$ cat src/rtl/register_file_mp.sv
// register_file_mp: multi-port register file with a hard-wired zero entry,
// per-entry busy (pending producer) tracking and optional write-to-read
// forwarding. Reads are combinational; all state updates on the rising clk edge.
module register_file_mp #(
  parameter int AWIDTH = 5,
  parameter int DWIDTH = 32,
  parameter int NREAD  = 2,
  parameter int NWRITE = 2,
  parameter int BYPASS = 1
) (
  input  logic                     clk,
  input  logic                     rst,
  input  logic [NREAD*AWIDTH-1:0]  raddr,
  output logic [NREAD*DWIDTH-1:0]  rdata,
  output logic [NREAD-1:0]         rbusy,
  input  logic [NWRITE-1:0]        wen,
  input  logic [NWRITE*AWIDTH-1:0] waddr,
  input  logic [NWRITE*DWIDTH-1:0] wdata,
  input  logic                     bset_en,
  input  logic [AWIDTH-1:0]        bset_addr
);

  localparam int DEPTH = 2**AWIDTH;

  logic [DWIDTH-1:0] mem [DEPTH];
  logic [DEPTH-1:0]  busy;
  logic [DEPTH-1:0]  busy_nxt;

  logic [AWIDTH-1:0] wa [NWRITE];
  logic [DWIDTH-1:0] wd [NWRITE];
  logic              wv [NWRITE];

  // Unpack the write ports; a write to entry 0 is never valid.
  for (genvar i = 0; i < NWRITE; i++) begin : g_wunpack
    assign wa[i] = waddr[i*AWIDTH +: AWIDTH];
    assign wd[i] = wdata[i*DWIDTH +: DWIDTH];
    assign wv[i] = wen[i] && (wa[i] != '0);
  end

  // Data storage: later ports are assigned last, so the highest index wins.
  always_ff @(posedge clk or posedge rst) begin
    if (rst) begin
      for (int k = 0; k < DEPTH; k++) begin
        mem[k] <= '0;
      end
    end else begin
      for (int i = 0; i < NWRITE; i++) begin
        if (wv[i]) begin
          mem[wa[i]] <= wd[i];
        end
      end
    end
  end

  // Busy next state: writes clear, then a set overrides a same-address clear.
  always_comb begin
    busy_nxt = busy;
    for (int i = 0; i < NWRITE; i++) begin
      if (wv[i]) begin
        busy_nxt[wa[i]] = 1'b0;
      end
    end
    if (bset_en && (bset_addr != '0)) begin
      busy_nxt[bset_addr] = 1'b1;
    end
    busy_nxt[0] = 1'b0;
  end

  // Busy register.
  always_ff @(posedge clk or posedge rst) begin
    if (rst) begin
      busy <= '0;
    end else begin
      busy <= busy_nxt;
    end
  end

  for (genvar j = 0; j < NREAD; j++) begin : g_read
    logic [AWIDTH-1:0] ra;
    logic [DWIDTH-1:0] rd;
    logic              rb;

    assign ra = raddr[j*AWIDTH +: AWIDTH];

    // Read mux with forwarding; ascending scan lets the highest write port win.
    // Forwarding is suppressed in reset so every read returns zero.
    always_comb begin
      rd = mem[ra];
      rb = busy[ra];
      if ((BYPASS == 1) && !rst && (ra != '0)) begin
        for (int i = 0; i < NWRITE; i++) begin
          if (wv[i] && (wa[i] == ra)) begin
            rd = wd[i];
            rb = 1'b0;
          end
        end
      end
    end

    assign rdata[j*DWIDTH +: DWIDTH] = rd;
    assign rbusy[j]                  = rb;
  end

endmodule

$ cat config.mk
export PLATFORM = asap7
export DESIGN_NAME = register_file_mp
export DESIGN_NICKNAME = d
export VERILOG_FILES = /design/src/rtl/register_file_mp.sv
export SDC_FILE = /design/constraint.sdc
export NUM_CORES = 2
export LEC_CHECK = 0
export BUFFER_PORTS_ARGS = -buffer_cell BUFx2_ASAP7_75t_R
export CORE_MARGIN = 2
export CORE_UTILIZATION = 65
export CORNER = TC
export CTS_CLUSTER_SIZE = 12
export DETAILED_ROUTE_END_ITERATION = 12
export MAX_ROUTING_LAYER = M5
export PLACE_DENSITY = 0.93
export SLEW_MARGIN = 0
export SYNTH_ARGS = -nofsm -noshare
export SYNTH_HDL_FRONTEND = slang
export SYNTH_SLANG_ARGS = --single-unit
$ cat constraint.sdc
# times in ps, capacitances in fF
create_clock -name clk -period 8450 [get_ports clk]
set_input_delay 422.5 -clock clk [delete_from_list [all_inputs] [get_ports clk]]
set_output_delay 422.5 -clock clk [all_outputs]
set_load 5 [all_outputs]
==> impl_results.md <==
- Status: finished with violations
- Failing checks: slew limit
- WP data arrival: ~1100 ps
- CORE AREA: 1736 um2
- FP Rows: between 150 and 200
- Max Freq: 672.6 MHz
- Post-CTS sizing: 0
- Initial core utilization: 0.6543
- Share of the synthesized area in the top cell type: 0.3415
- IO Pins: 160
- Hold WC Path Type: register to register
- VDD IR max: 242.2 uV
- Synth area leader: DFFASRHQNx1
- Commonest non-fill, non-tap cells in the layout: 1140 x NAND2x1, 1023 x DFFASRHQNx1, 1023 x TIEHIx1
- Slew Viols, Final: 177
- Adder-Cell Fraction of Synth Area: 0
- Clock Latency Late Sink: 119 ps
- Final hold vios: 0
- Period utilisation layout: 0.1760
- Vias per inst: 10.98
- Max_slew headroom: -0.3106
- CTS H-tree depth: 3
- Drt initial violations: 5903
- Max Cap Viol: 0
- Final setup vio count: 0
- CTS Root Cell: BUFx8
- Sequential fraction of the synthesis area: 0.3415
- Endpoint type of the worst setup path: primary output
- Critical path startpoint category: primary input
- Post-DP HPWL: 24370 um
- Clock sinks: around 1000
- DP Worst Slack: roughly 7000 ps
- Post-Route Skew: 0 ps
- Setup CP Type: primary input to primary output
- Gate Count Post-Synth: 8743
- CTS tree: done
- Total wire length: approximately 41000 um
- Total GRT Usage: 0.2905
- Worst-Margin Slew: 419.4 ps
- Port Buffer Count: 159
- CTS Buffer Depth: 3
- Die span in x: about 46 um
- Slowest stage delay, CP: around 110 ps
- Die area: about 2100 um2
- Worst hold slack: 72.02 ps
- Die Y: 45.80 um
- CP max-delay cell: BUFx3
- Leading cell type in the layout, fill and taps excluded: NAND2x1
- Pwr per Cell Area: a little under 500 nW/um2
- Cts bufs inserted: 95
- First-pass GRT wire length: around 57000 um
- Count of different cell masters after synthesis: 39
- Largest net degree at the start of global routing: 158
- Final WS setup: 6963 ps
- Syn Area/Cell: 0.1299 um2
- Combinational family with the most area after synthesis: compound AO/OA/AOI/OAI gates
- RD Place Congestion: roughly 0.75
- Total power: 577.1 uW
- Yosys warnings: 1
- Flops & latches, synth: between 1000 and 1500
- Final nets: 9195
- Dpl cell area: 1140 um2
- Routed M4 length: between 10000 and 15000 um
- WL per Instance: 4.366 um
- GR Overflow Total: 0
- Crit-path cells: BUFx8 -> BUFx3 -> BUFx6f -> BUFx3 -> NAND2x1 -> OA211x2 -> OA33x2 -> OA211x2 -> OR4x1 -> OA21x2 -> BUFx2
- WP data required: approximately 8000 ps
- # Post-CTS Setup Buffers: 0
- Clk slew on worst S/H paths: 12 ps
- Antenna-violating nets left: 0
- Fin Setup TNS: 0 ps
- Post-CTS Hold Fix Bufs: 0
- Post-route cell area: about 1200 um2
- XOR/XNOR share of the synthesized area: 0.002824
- Leak pwr: roughly 770 nW
- Vias in the first global route: 87020
- Area growth syn-to-layout: 3.202%
- Simple-gate share of the synthesized area: 0.1889
- Worst-path fanout max: 96
- Ant diodes: 0
- RSZ-0062 raised after global routing: no
- DRT M2 WL: 8018 um
- M3 routed wirelength: approximately 19000 um
- Final critical-path required period: 1487 ps
- Synth Cell Area: 1136 um2
- Drt pass-1 iters: 7
- Via Count: 104200
- Share of cells above drive strength 1: 0.3045
- Top post-synthesis cells by area: DFFASRHQNx1 34%, OA211x2 10%, NAND2x1 8.8%
- DRC viols: 0
- Compound-Gate Fraction of Synth Area: 0.3721
power by group:
part / switching, mW / leakage (nW) / internal (mW) / total, mW
Combinational: 0.0981 / 532 / 0.116 / 0.214
Sequential: 0.0394 / 188 / 0.187 / 0.226
Clock: 0.0591 / 49.4 / 0.0773 / 0.136
Total: 0.197 / 769 / 0.380 / 0.577
kinds of logic after synthesis:
| logic type | after synthesis |
|---|---|
| buffers and inverters | 1698 |
| AND/OR/NAND/NOR | 2436 |
| XOR/XNOR | 20 |
| AO/OA/AOI/OAI | 3565 |
| other | 1 |
| flip-flops | 1023 |
cells in the mapped netlist:
cell type,count
AOI211x1,1
OAI21x1,4
AOI22x1,32
BUFx6f,1
INVx2,2
NAND2x1,1140
XNOR2x2,20
OA31x2,16
OA21x2,852
INVx1,606
OR3x2,1
AOI21x1,315
AO221x1,621
OR5x1,1
TIEHIx1,1
OA222x2,46
AND5x2,1
AO222x2,67
AND2x2,276
DFFASRHQNx1,1023
AO21x1,455
BUFx3,75
OR2x2,10
AND5x1,6
NOR2x1,645
OR4x1,56
AND3x1,177
OA22x2,24
AND3x2,1
AO32x1,46
AND2x4,1
OA211x2,979
AOI221x1,32
OA33x2,38
BUFx4f,5
AO22x1,37
OR3x1,112
AND4x1,9
BUFx2,1009
worst max-delay path, delay by kind of cell:
kind / cells / cell delay [ps]
AND/OR/NAND/NOR: 2 / 59
buffers and inverters: 5 / 334
AO/OA/AOI/OAI: 4 / 151
stage by stage:
stage | instances | util
4_1_cts | 9491 | 0.6748
3_5_place_dp | 9388 | 0.6565
2_1_floorplan | 9765 | -
6_report | 9493 | 0.6753
5_1_grt | 9493 | 0.6753
3_3_place_gp | 9388 | 0.6565
per-layer routing:
layer / global-route usage / part of all wire / vias up
M3: 0.4478 / 0.45 / 18080
M5: 0.08008 / 0.078 / 0
M4: 0.1243 / 0.28 / 3325
M6: - / 0 / 0
M2: 0.4472 / 0.19 / 51660
M1: - / - / 31180
M7: - / 0 / -
state kept, by name, indices dropped and copies added, names as in the netlist:
signal  count
mem       992
busy       31
worst paths after layout:
| check | depth (start not counted) | slack (ps) | to | start |
|---|---|---|---|---|
| min in group asynchronous | 2 | 333 | mem[878] | rst |
| worst min-delay path | 2 | 72 | mem[800] | mem[800] |
| worst max register to register | 3 | 8285 | mem[55] | mem[55] |
| worst min register to register | 2 | 72 | mem[800] | mem[800] |
| worst max-delay path | 11 | 6963 | rdata[34] | raddr[6] |
| max in group asynchronous | 5 | 7686 | mem[464] | rst |
area by class of cell:
class | instances | area [um2]
Timing Repair Buffer | 329 | 29.38
Tap cell | 386 | 11.26
Clock inverter | 3 | 0.8748
Fill cell | 7834 | 563.6
Clock buffer | 100 | 30.76
Tie cell | 1023 | 44.75
Sequential cell | 1023 | 387.8
Multi-Input combinational cell | 6021 | 640.4
Inverter | 608 | 26.86
(Power assumes the default switching activity.)
